File: src/rtl/pipe_pkg.sv
// Shared pipeline definitions: widths, the zero register, the control-bundle
// bubble and the ALU operation encodings used by decode, EX and the ALU.
package pipe_pkg;

    localparam int RW = 4;
    localparam int DW = 16;

    localparam logic [RW-1:0] REG_ZERO = 4'b0;

    typedef struct packed {
        logic reg_write;
        logic mr;
        logic mw;
        logic alu_src;
        logic valid;
    } ctrl_t;

    // A bubble never writes the register file or touches memory.
    localparam ctrl_t CTRL_BUBBLE = '0;

    typedef enum logic [3:0] {
        ALU_ADD = 4'd0,
        ALU_SUB = 4'd1,
        ALU_AND = 4'd2,
        ALU_OR  = 4'd3,
        ALU_XOR = 4'd4,
        ALU_SLL = 4'd5,
        ALU_SRL = 4'd6,
        ALU_SRA = 4'd7,
        ALU_SLT = 4'd8
    } alu_op_e;

endpackage

File: src/rtl/id_ex_hazard_stage_load_use_detect.sv
// Load-use hazard equation: the instruction in ID reads the register a load
// in EX is about to produce, so it must wait one cycle.
module load_use_detect
    import pipe_pkg::*;
#(
    parameter int RW = 4
) (
    input  logic          id_valid,
    input  logic [RW-1:0] id_rn1,
    input  logic [RW-1:0] id_rn2,
    input  logic          id_use1,
    input  logic          id_use2,
    input  logic          ex_valid,
    input  logic          ex_mr,
    input  logic [RW-1:0] ex_wn,
    input  logic          ex_flush,
    output logic          stall
);

    logic hit1;
    logic hit2;

    // Register 0 is never a real producer; a flush already squashes ID.
    always_comb begin
        hit1  = id_use1 && (id_rn1 == ex_wn);
        hit2  = id_use2 && (id_rn2 == ex_wn);
        stall = id_valid && ex_valid && ex_mr && (ex_wn != RW'(REG_ZERO))
                && (hit1 || hit2) && !ex_flush;
    end

endmodule

File: src/rtl/id_ex_hazard_stage.sv
// ID/EX pipeline register with load-use bubble insertion, branch flush and
// a saturating count of bubbles caused by load-use stalls.
module id_ex_hazard_stage
    import pipe_pkg::*;
#(
    parameter int DW   = 16,
    parameter int RW   = 4,
    parameter int AOPW = 4,
    parameter int CW   = 16
) (
    input  logic            clk,
    input  logic            rst,
    input  logic            id_valid,
    input  logic [RW-1:0]   id_rn1,
    input  logic [RW-1:0]   id_rn2,
    input  logic            id_use1,
    input  logic            id_use2,
    input  logic [RW-1:0]   id_wn,
    input  logic [DW-1:0]   id_rd1,
    input  logic [DW-1:0]   id_rd2,
    input  logic [DW-1:0]   id_imm,
    input  logic            id_RegWrite,
    input  logic            id_MR,
    input  logic            id_MW,
    input  logic            id_ALUSrc,
    input  logic [AOPW-1:0] id_alu_op,
    input  logic            ex_flush,
    output logic [RW-1:0]   ID_EX_rn1,
    output logic [RW-1:0]   ID_EX_rn2,
    output logic [RW-1:0]   ID_EX_wn,
    output logic [DW-1:0]   ID_EX_rd1,
    output logic [DW-1:0]   ID_EX_rd2,
    output logic [DW-1:0]   ID_EX_imm,
    output logic            ID_EX_RegWrite,
    output logic            ID_EX_MR,
    output logic            ID_EX_MW,
    output logic            ID_EX_ALUSrc,
    output logic            ID_EX_valid,
    output logic [AOPW-1:0] ID_EX_alu_op,
    output logic            stall,
    output logic [CW-1:0]   stall_count
);

    ctrl_t ctrl_p1;
    logic  hazard;

    function automatic logic [CW-1:0] sat_inc(input logic [CW-1:0] v);
        return (&v) ? v : v + CW'(1);
    endfunction

    load_use_detect #(.RW(RW)) u_detect (
        .id_valid (id_valid),
        .id_rn1   (id_rn1),
        .id_rn2   (id_rn2),
        .id_use1  (id_use1),
        .id_use2  (id_use2),
        .ex_valid (ctrl_p1.valid),
        .ex_mr    (ctrl_p1.mr),
        .ex_wn    (ID_EX_wn),
        .ex_flush (ex_flush),
        .stall    (hazard)
    );

    // Never ask the front end to hold while the pipeline is being reset.
    assign stall = hazard && !rst;

    assign ID_EX_RegWrite = ctrl_p1.reg_write;
    assign ID_EX_MR       = ctrl_p1.mr;
    assign ID_EX_MW       = ctrl_p1.mw;
    assign ID_EX_ALUSrc   = ctrl_p1.alu_src;
    assign ID_EX_valid    = ctrl_p1.valid;

    // ID -> EX boundary: capture, or load a fully cleared bubble.
    always_ff @(posedge clk) begin
        if (rst) begin
            ctrl_p1      <= CTRL_BUBBLE;
            ID_EX_rn1    <= '0;
            ID_EX_rn2    <= '0;
            ID_EX_wn     <= '0;
            ID_EX_rd1    <= '0;
            ID_EX_rd2    <= '0;
            ID_EX_imm    <= '0;
            ID_EX_alu_op <= '0;
            stall_count  <= '0;
        end else begin
            if (ex_flush || stall || !id_valid) begin
                ctrl_p1      <= CTRL_BUBBLE;
                ID_EX_rn1    <= '0;
                ID_EX_rn2    <= '0;
                ID_EX_wn     <= '0;
                ID_EX_rd1    <= '0;
                ID_EX_rd2    <= '0;
                ID_EX_imm    <= '0;
                ID_EX_alu_op <= '0;
            end else begin
                ctrl_p1      <= '{reg_write: id_RegWrite, mr: id_MR, mw: id_MW,
                                  alu_src: id_ALUSrc, valid: 1'b1};
                ID_EX_rn1    <= id_rn1;
                ID_EX_rn2    <= id_rn2;
                ID_EX_wn     <= id_wn;
                ID_EX_rd1    <= id_rd1;
                ID_EX_rd2    <= id_rd2;
                ID_EX_imm    <= id_imm;
                ID_EX_alu_op <= id_alu_op;
            end
            if (stall) begin
                stall_count <= sat_inc(stall_count);
            end
        end
    end

endmodule
File: config.mk
export PLATFORM = ihp-sg13g2
export DESIGN_NAME = id_ex_hazard_stage
export DESIGN_NICKNAME = d
export VERILOG_FILES = /design/src/rtl/pipe_pkg.sv /design/src/rtl/id_ex_hazard_stage_load_use_detect.sv /design/src/rtl/id_ex_hazard_stage.sv
export SDC_FILE = /design/constraint.sdc
export NUM_CORES = 1
export LEC_CHECK = 0
export BUFFER_PORTS_ARGS = -buffer_cell sg13g2_buf_2
export CORE_MARGIN = 22
export CORE_UTILIZATION = 52
export DETAILED_ROUTE_END_ITERATION = 8
export PLACE_DENSITY = 0.87
export SYNTH_ARGS = -nofsm -noshare
export SYNTH_HDL_FRONTEND = slang
export SYNTH_SLANG_ARGS = --single-unit
File: constraint.sdc
create_clock -name clk -period 2.1 [get_ports clk]
set_input_delay 0 -clock clk [delete_from_list [all_inputs] [get_ports clk]]
set_output_delay 0 -clock clk [all_outputs]
set_load 0.005 [all_outputs]
==> metrics.md, run 1 <==
| Metric | Value |
|---|---|
| Multi-input gate area | 1810 µm² |
| Leak | 202 nW |
| Antenna Nets Post-Route | 0 |
| Area contributors post-synth | dfrbpq_1, and2_1, mux2_1 |
| Ant diodes | 0 |
| Final hold vios | 0 |
| WHS Endpoint | stall_count[8]$_SDFFE_PP0P_ |
| Endpoints failing setup | 0 |
| Drt via density | 5.06 |
| Fill cells | 359 |
| Synth Instances | 285 |
| H-tree depth | 4 |
| DIE WIDTH | 153 µm |
| # IOs | 160 |
| R2R Setup Slk | 0.57 ns |
| Setup crit start kind | flop |
| Die height | 153 µm |
| DR pass1 iterations | 4 |
| Post-synthesis mux area share | 3.53% |
| Max VDD drop | 5050 µV |
| Worst R2R Start | ID_EX_wn[0]$_SDFF_PP0_ |
| Reg2Reg Depth | 7 |
| Combinational share of power | 6.8% |
| Tapcell Cnt | 0 |
| Vias | 3,176 |
| Fin crit share | 73.0% |
| Failing checks | max-fanout violations |
| Root buffer cell | buf_4 |
| Worst hold margin | 0.0936 ns |
| R2R Path End | ID_EX_imm[5]$_SDFF_PP0_ |
| Hold Path Origin | id_valid |
| Hold WC Path Type | input pin to flop |
| Status | finished with violations |
| Die Area | 23,400 µm² |
| Synth warn | 1 |
| Crit path DAT | 1.74 ns |
| Worst setup path start | ID_EX_wn[0]$_SDFF_PP0_ |
| IO buf count | 159 |
| Finished Layout Cells | 628 |
| Post-synth top area share | 67.6% |
| TNS Setup | 0 ns |
| First-pass GRT wire length | 26,300 µm |
| Hold path depth | 6 |
| Fraction of layout cells with a size suffix above 1 | 28.5% |
| Post-DP Area | 8190 µm² |
| Finished Core Util | 85.1% |
| Layout area overhead | 58.5% |
| Largest net degree at the start of global routing | 17 |
| Syn_area_per_cell | 21.6 µm² |
| Top-count cell post-synth | dfrbpq_1 |
| Sink Count | 85 |
| Fin area | 9770 µm² |
| Pwr/cell area | 358 nW/µm² |
| Top achievable clock speed | 652 MHz |
| Largest family of logic cells by synthesized area | simple AND/OR/NAND/NOR gates |
| Crit path kind | flop to flop |
| Num CTS Buffers | 17 |
| Grt ovf | 0 |
| Vias in the first global route | 3,270 |
| Wire length per cell | 28.5 µm |
| Insertion delay to the later sink of the worst-skew pair | 0.34 ns |
| Sw frac | 15.3% |
| Post-synthesis register bit count | 85 |
| Max-Cap Viols | 0 |
| Initial antenna violation count | 0 |
| Complex-gate fraction of the synthesized area | 1.38% |
| Cell accounting for the most synthesized area | dfrbpq_1 |
| Net Sw Power | 0.534 mW |
| Nets | 693 |
| Sequential share of power | 64.0% |
| Pins over their fanout limit | 1 |
| Clock share of power | 29.2% |
| Internal power | 2.96 mW |
| Critical path required time | 2.31 ns |
| Simple-Gate Fraction of Synth Area | 22.5% |
| Routed wire length | 17,900 µm |
| Mapped cell area | 6160 µm² |
| Unrepaired setup endpoints after global routing | no |
| TritonCTS clock tree | built |
| Critical Path End Type | flop |
| Synth cell count leaders | dfrbpq_1, and2_1, nor2_1 |
| Clk buf depth | 2 |
| Post-synthesis xor/xnor area fraction | 1.88% |
| Ys flop type | dfrbpq_1 |
| Initial DRC Count | 261 |
| Placed insts | 531 |
| Core area | 11,500 µm² |
| Num rows | 28 |
| Synth unique cells | 26 |
| RD Place Congestion | 0.598 |
| Tot GR Track Use | 10.6% |
| Reg clk slew, reported paths | 0.04 ns |
| DP Wirelength | 11,800 µm |
| Relative slew slack | 84.8% |
| Initial Utilization | 53.7% |
| Slew @ Worst Pin | 0.382 ns |
| CP max FO | 8 |
| Flip-flop and latch area | 4160 µm² |
| Final Max Tran Viols | 0 |
| Worst Skew | 0.00858 ns |
| DRC | 0 |
| Seq/Total Area, Yosys | 67.6% |
| Min cycle time layout | 1.53 ns |
logic make-up after synthesis:
kind of cell           count (synthesis)
buffers and inverters                 21
AO/OA/AOI/OAI                          9
multiplexers                          12
flip-flops                            85
XOR/XNOR                               8
AND/OR/NAND/NOR                      149
other                                  1
worst max-delay path: stages, from the launching register on:
cell and delay [ns]:
dfrbpq_1 0.23, nor4_2 0.21, nor4_1 0.08, a22oi_1 0.12, and2_1 0.23, buf_1 0.19, buf_1 0.19, and2_1 0.15
stage by stage:
| stage | total power [mW] | worst slack, ns |
|---|---|---|
| 6_report | 3.49 | 0.566 |
| 5_1_grt | 3.58 | 0.483 |
| 4_1_cts | 3.47 | 0.612 |
| 3_5_place_dp | 2.40 | 0.631 |
| 3_3_place_gp | 2.39 | 0.706 |
| 2_1_floorplan | 2.32 | 0.889 |
flip-flops by register name, summed over array words and instances, names as in the netlist:
signal	flops
ID_EX_ALUSrc	1
ID_EX_MR	1
ID_EX_MW	1
ID_EX_RegWrite	1
ID_EX_alu_op	4
ID_EX_imm	16
ID_EX_rd1	16
ID_EX_rd2	16
ID_EX_rn1	4
ID_EX_rn2	4
ID_EX_valid	1
ID_EX_wn	4
stall_count	16
final cells by class:
cell class | instances | area share, %
clock buffer | 17 | 4.01
clock inverter | 11 | 0.613
inverter | 7 | 0.390
multi-input combinational | 178 | 18.5
sequential | 85 | 42.6
tie | 85 | 6.32
timing repair buffer | 245 | 27.6
routing by layer:
layer / global-route usage (%) / wire, µm / vias to the layer above
Metal2: 30.1 / 10600 / 1469
Metal4: 1.02 / 783 / 2
Metal3: 13.5 / 6490 / 105
Metal5: 0 / 0 / -
Metal1: - / - / 1600
power by group through the flow:
stage,Clock (mW),Sequential (mW),Combinational (mW)
5_1_grt,1.10,2.24,0.253
4_1_cts,1.02,2.24,0.221
2_1_floorplan,0,2.26,0.0571
3_5_place_dp,0,2.26,0.140
3_3_place_gp,0,2.26,0.136
6_report,1.02,2.24,0.236
worst max path at each step:
stage	to	slack [ns]	cells past startpoint
detailed placement	ID_EX_rd1[12]$_SDFF_PP0_	0.63	7
global route	ID_EX_imm[5]$_SDFF_PP0_	0.48	7
finish	ID_EX_imm[5]$_SDFF_PP0_	0.57	7
global placement	ID_EX_imm[0]$_SDFF_PP0_	0.71	7
CTS	ID_EX_rd1[12]$_SDFF_PP0_	0.61	7
floorplan	stall_count[7]$_SDFFE_PP0P_	0.89	7
repair_timing:
| action | CTS | global route |
|---|---|---|
| setup buffers | 0 | 0 |
| endpoints found under the hold margin | 70 | 0 |
| resized for setup | 0 | 0 |
| hold buffers | 69 | 0 |
placed cells by master, fill, tap and decap left out:
cell type / synthesis / routed
a21oi_1: 3 / 3
a22oi_1: 2 / 2
and2_1: 71 / 71
and4_1: 1 / 1
buf_1: 4 / 17
buf_2: 8 / 159
buf_4: 0 / 1
buf_8: 2 / 16
dfrbpq_1: 85 / 85
dlygate4sd3_1: 0 / 69
inv_1: 7 / 18
mux2_1: 12 / 12
nand2_1: 5 / 5
nand2b_1: 2 / 2
nand3_1: 5 / 5
nand4_1: 9 / 9
nor2_1: 20 / 20
nor2b_1: 11 / 11
nor3_1: 12 / 12
nor3_2: 1 / 1
nor4_1: 6 / 6
nor4_2: 2 / 2
o21ai_1: 4 / 4
or2_1: 1 / 1
or3_1: 1 / 1
or4_1: 2 / 2
tiehi: 1 / 85
xor2_1: 8 / 8
Power figures use the tool's default switching activity.
==> inputs of run 2 (changes only) <==
--- a/config.mk
+++ b/config.mk
@@ -7,9 +7,9 @@
 export LEC_CHECK = 0
 export BUFFER_PORTS_ARGS = -buffer_cell sg13g2_buf_2
 export CORE_MARGIN = 22
-export CORE_UTILIZATION = 52
+export CORE_UTILIZATION = 48
 export DETAILED_ROUTE_END_ITERATION = 8
-export PLACE_DENSITY = 0.87
+export PLACE_DENSITY = 0.81
 export SYNTH_ARGS = -nofsm -noshare
 export SYNTH_HDL_FRONTEND = slang
 export SYNTH_SLANG_ARGS = --single-unit
==> constraint.sdc (replaced) <==
create_clock -name clk -period 1.5 [get_ports clk]
set_input_delay 0 -clock clk [delete_from_list [all_inputs] [get_ports clk]]
set_output_delay 0 -clock clk [all_outputs]
set_load 0.005 [all_outputs]
==> run 2 against run 1 <==
The flow still finishes with violations (max-fanout violations). Cell area rose by 0.58%. Register-to-register slack got worse by 0.47 ns. Total power rose by 40%. Sequential power rose by 40%. Utilization fell by 5.6 points. Critical endpoint is now stall_count[6]$_SDFFE_PP0P_. Largest cell class unchanged.
==> metrics.md, run 2 (same netlist as run 1, synthesis figures left out) <==
| Metric | Value |
|---|---|
| Final hold vios | 0 |
| CP top delay family | simple AND/OR/NAND/NOR gates |
| Core area | 12,400 µm² |
| Initial DRC Count | 190 |
| Crit path kind | flop to flop |
| Hold_buf cts | 69 |
| Wire length on Metal2 | 10,200 µm |
| CP dominant cell by count | buf_1 |
| H-tree depth | 4 |
| Leak | 246 nW |
| Sw frac | 15.1% |
| Failing checks | max-fanout violations |
| Fin crit share | 93.7% |
| Setup Fix Bufs, Post-CTS | 0 |
| Max-Cap Viols | 0 |
| Slew @ Worst Pin | 0.387 ns |
| Delay of the slowest critical-path stage | 0.21 ns |
| Ant diodes | 0 |
| Status | finished with violations |
| Final Max Tran Viols | 0 |
| Routed wire length | 17,100 µm |
| Reg clk slew, reported paths | 0.04 ns |
| Hold WC Path Type | input pin to flop |
| TNS Setup | 0 ns |
| Pwr/cell area | 497 nW/µm² |
| Fin area | 9820 µm² |
| Worst setup path start | ID_EX_wn[2]$_SDFF_PP0_ |
| Die height | 157 µm |
| DR pass1 iterations | 4 |
| DRC | 0 |
| DIE WIDTH | 157 µm |
| # resized after CTS | 0 |
| CP max FO | 7 |
| Initial antenna violation count | 0 |
| IO buf count | 159 |
| First-pass GRT wire length | 24,000 µm |
| Critical Path End Type | flop |
| Antenna Nets Post-Route | 0 |
| Root buffer cell | buf_4 |
| DP Wirelength | 11,800 µm |
| Max VDD drop | 9000 µV |
| TritonCTS clock tree | built |
| Critical path buffers and inverters | 2 |
| Worst R2R Start | ID_EX_wn[2]$_SDFF_PP0_ |
| Worst path depth | 7 |
| Num CTS Buffers | 17 |
| R2R Path End | stall_count[6]$_SDFFE_PP0P_ |
| Vias | 3,082 |
| Post-DP Area | 8250 µm² |
| Largest net degree at the start of global routing | 17 |
| Insertion delay to the later sink of the worst-skew pair | 0.34 ns |
| Endpoints failing setup | 0 |
| Unrepaired setup endpoints after global routing | no |
| Num rows | 29 |
| Worst Skew | 0.00679 ns |
| Sequential share of power | 64.1% |
| Commonest non-fill, non-tap cell in the layout | buf_2 |
| Crit path DAT | 1.62 ns |
| Nets | 697 |
| Fraction of layout cells with a size suffix above 1 | 29.0% |
| Most frequent cells in the layout | buf_2, dfrbpq_1, tiehi |
| Internal power | 4.15 mW |
| Clk buf depth | 2 |
| Die Area | 24,700 µm² |
| Tapcell Cnt | 0 |
| Initial Utilization | 49.8% |
| Vias in the first global route | 3,162 |
| Net Sw Power | 0.738 mW |
| Grt ovf | 0 |
| Layout area overhead | 59.4% |
| Drt via density | 4.88 |
| Top achievable clock speed | 711 MHz |
| Finished Core Util | 79.5% |
| Worst path cell trace | xor2_1, nor4_1, a22oi_1, buf_1, buf_1, nor3_1, mux2_1 |
| Metal4 wire len | 825 µm |
| # IOs | 160 |
| Wire length per cell | 27.1 µm |
| Crit path capture | stall_count[6]$_SDFFE_PP0P_ |
| R2R Setup Slk | 0.09 ns |
| Relative slew slack | 84.6% |
| Pwr Total | 4.88 mW |
| Clock share of power | 29.1% |
| Min cycle time layout | 1.41 ns |
| Combinational share of power | 6.7% |
| Metal3 WL | 6090 µm |
| Sink Count | 85 |
| Setup crit start kind | flop |
| Critical path's slowest cell | dfrbpq_1 |
| Critical path required time | 1.72 ns |
| Tot GR Track Use | 9.34% |
| RD Place Congestion | 0.602 |
| Reg2Reg Depth | 7 |
| Pins over their fanout limit | 1 |
[run 2: cell types whose count changed in the layout (fill, tap and decap cells not counted), sizes merged]
cell,delta
buf,+4
[run 2: tightest hold or removal path, delay by kind of cell]
kind,cells,cell delay (ns)
and+or+nand+nor,3,0.20
buffers and inverters,1,0.06
AOI/OAI and AO/OA,2,0.12
[run 2: worst min path at each step]
stage,startpoint,to,depth (start not counted)
finish,id_valid,stall_count[8]$_SDFFE_PP0P_,6
global route,id_valid,stall_count[8]$_SDFFE_PP0P_,6
CTS,id_valid,stall_count[8]$_SDFFE_PP0P_,6
detailed placement,id_rd2[10],ID_EX_rd2[10]$_SDFF_PP0_,2
global placement,id_rd1[9],ID_EX_rd1[9]$_SDFF_PP0_,2
floorplan,id_ALUSrc,ID_EX_ALUSrc$_SDFF_PP0_,1
[run 2: metrics by stage]
step,hold slack (ns),instances,setup slack (ns)
2_1_floorplan,0.0865,369,0.289
3_3_place_gp,0.150,535,0.178
3_5_place_dp,0.151,535,0.126
4_1_cts,0.0911,632,0.0894
5_1_grt,0.123,632,0.0177
6_report,0.106,632,0.0945
[run 2: cell type report]
cell class / count / area (µm²)
multi-input cells: 178 / 1810
clock buffers: 17 / 392
tie cells: 85 / 617
repair buffers: 249 / 2750
clock inverters: 11 / 59.9
fillers: 467 / 2540
inverters: 7 / 38.1
flip-flops and latches: 85 / 4160
[run 2: metal layers]
metal,GRT usage (%),share of wire [%]
Metal2,26.7,60
Metal3,11.9,36
Metal4,0.739,4.8
Metal5,0,0
[run 2: power groups by stage]
stage	Sequential [mW]	Clock, mW	Combinational (mW)
5_1_grt	3.13	1.54	0.352
3_3_place_gp	3.16	0	0.195
6_report	3.13	1.42	0.330
4_1_cts	3.13	1.44	0.314
2_1_floorplan	3.16	0	0.0799
3_5_place_dp	3.16	0	0.201
==> inputs of run 3 (changes only) <==
--- a/config.mk
+++ b/config.mk
@@ -13,3 +13,4 @@
 export SYNTH_ARGS = -nofsm -noshare
 export SYNTH_HDL_FRONTEND = slang
 export SYNTH_SLANG_ARGS = --single-unit
+export TNS_END_PERCENT = 20
==> constraint.sdc (replaced) <==
create_clock -name clk -period 1.5 [get_ports clk]
set_input_delay 0.15 -clock clk [delete_from_list [all_inputs] [get_ports clk]]
set_output_delay 0.15 -clock clk [all_outputs]
set_load 0.005 [all_outputs]
==> run 3 against run 2 <==
The run still ends with max-fanout violations unresolved. Die area did not move. Critical path type is now input pin to flop. Flip-flop and latch count did not move. Sequential share of layout area fell by 0.25 points. Total power barely moved. First-iteration DRC count fell by 5.8%.
==> metrics.md, run 3 (same netlist as run 1, synthesis figures left out) <==
| Metric | Value |
|---|---|
| Finished Layout Cells | 634 |
| Min cycle time layout | 1.45 ns |
| Pre-CTS worst setup slack | 0.124 ns |
| Relative slew slack | 85.5% |
| # IOs | 160 |
| Status | finished with violations |
| Fin area | 9890 µm² |
| Ant diodes | 0 |
| Root buffer cell | buf_4 |
| Endpoints failing setup | 0 |
| Top achievable clock speed | 691 MHz |
| Num rows | 29 |
| Worst setup path start | id_rn1[2] |
| Antenna Nets Post-Route | 0 |
| Commonest non-fill, non-tap cell in the layout | buf_2 |
| Leak | 247 nW |
| Wire length per cell | 26.9 µm |
| Initial Utilization | 49.8% |
| IO buf count | 159 |
| Initial antenna violation count | 0 |
| Routed wire length | 17,100 µm |
| Initial DRC Count | 179 |
| DRC | 0 |
| Unrepaired setup endpoints after global routing | no |
| DP Wirelength | 11,500 µm |
| Vias in the first global route | 3,101 |
| Max VDD drop | 7060 µV |
| Largest net degree at the start of global routing | 17 |
| Grt ovf | 0 |
| Pins over their fanout limit | 1 |
| H-tree depth | 4 |
| Clk buf depth | 2 |
| PnR worst setup slack | 0.0527 ns |
| CP max FO | 7 |
| TNS Setup | 0 ns |
| Slew @ Worst Pin | 0.363 ns |
| Failing checks | max-fanout violations |
| Reg clk slew, reported paths | 0.04 ns |
| Sink Count | 85 |
| Fill cells | 451 |
| First-pass GRT wire length | 24,300 µm |
| Insertion delay to the later sink of the worst-skew pair | 0.33 ns |
| TritonCTS clock tree | built |
| R2R Setup Slk | 0.11 ns |
| Post-DP Area | 8280 µm² |
| Drt via density | 4.97 |
| Die height | 157 µm |
| Layout area overhead | 60.5% |
| Die Area | 24,700 µm² |
| Num CTS Buffers | 17 |
| Core area | 12,400 µm² |
| Most frequent cells in the layout | buf_2, tiehi, dfrbpq_1 |
| Vias | 3,154 |
| Setup crit start kind | input pin |
| Crit path DAT | 1.66 ns |
| Fraction of layout cells with a size suffix above 1 | 29.7% |
| Placed insts | 534 |
| Critical Path End Type | flop |
| Max-Cap Viols | 0 |
| RD Place Congestion | 0.599 |
| Nets | 699 |
| Crit path kind | input pin to flop |
| Final hold vios | 0 |
| Tot GR Track Use | 9.38% |
| Hold Path Origin | rst |
| Fin crit share | 96.5% |
| DIE WIDTH | 157 µm |
| Pwr/cell area | 494 nW/µm² |
| DR pass1 iterations | 4 |
| Critical path required time | 1.72 ns |
| Worst Skew | 0.00523 ns |
| Hold WC Path Type | input pin to flop |
| Final Max Tran Viols | 0 |
| Worst R2R Start | ID_EX_wn[2]$_SDFF_PP0_ |
| Tapcell Cnt | 0 |
==> run 3: cell types whose count changed in the layout (fill, tap and decap cells not counted) <==
cell / change
buf_8: +3
buf_1: +2
dfrbpq_1: -2
dfrbpq_2: +2
buf_2: -1
buf_4: -1
dlygate4sd3_1: -1
nor3_1: -1
nor3_2: +1
nor4_1: -1
nor4_2: +1
==> run 3: path summary, 6_finish.rpt <==
path | endpoint | depth (start not counted)
setup / recovery | stall_count[7]$_SDFFE_PP0P_ | 9
hold / removal | stall_count[0]$_SDFFE_PP0P_ | 3
setup reg to reg | stall_count[7]$_SDFFE_PP0P_ | 7
hold reg to reg | stall_count[8]$_SDFFE_PP0P_ | 2
==> run 3: where the power goes <==
part           internal [mW]  switching (mW)  total, mW
logic                  0.203           0.130      0.334
registers               3.12          0.0106       3.13
clock network          0.826           0.595       1.42
==> run 3: repair_timing <==
action | in CTS | in global routing
hold buffers | 68 | 0
endpoints found under the hold margin | 68 | 0
setup buffers | 0 | 4
endpoints found under the setup margin | 0 | 1
resized for setup | 0 | 4
==> run 3: cell type report <==
class	instances	area (µm²)	share of cell area [%]
timing repair buffer	251	2790	28.2
sequential	85	4170	42.1
tie	85	617	6.24
clock inverter	11	59.9	0.605
inverter	7	38.1	0.385
multi-input combinational	178	1820	18.4
clock buffer	17	392	3.96
==> run 3: stage by stage <==
step / hold WS [ns] / power (mW) / utilization, %
CTS: 0.0547 / 4.88 / 79.6
finish: 0.0641 / 4.89 / 80.0
detailed placement: 0.301 / 3.37 / 67.0
global route: 0.0423 / 5.02 / 80.0
global placement: 0.300 / 3.36 / 67.0
floorplan: 0.237 / 3.24 / -
==> run 3: worst max-delay path: stages <==
cell           delay, ns
dlygate4sd3_1       0.37
buf_2               0.10
xor2_1              0.11
nor4_1              0.17
a22oi_1             0.11
buf_2               0.14
buf_1               0.14
nor3_1              0.18
mux2_1              0.19
==> run 3: layer usage <==
layer   routed length, µm  track usage [%]  up-vias
Metal1                  -                -     1614
Metal2               9910             26.6     1437
Metal3               6400             12.2      103
Metal4                739            0.588        0
Metal5                  0                0        -
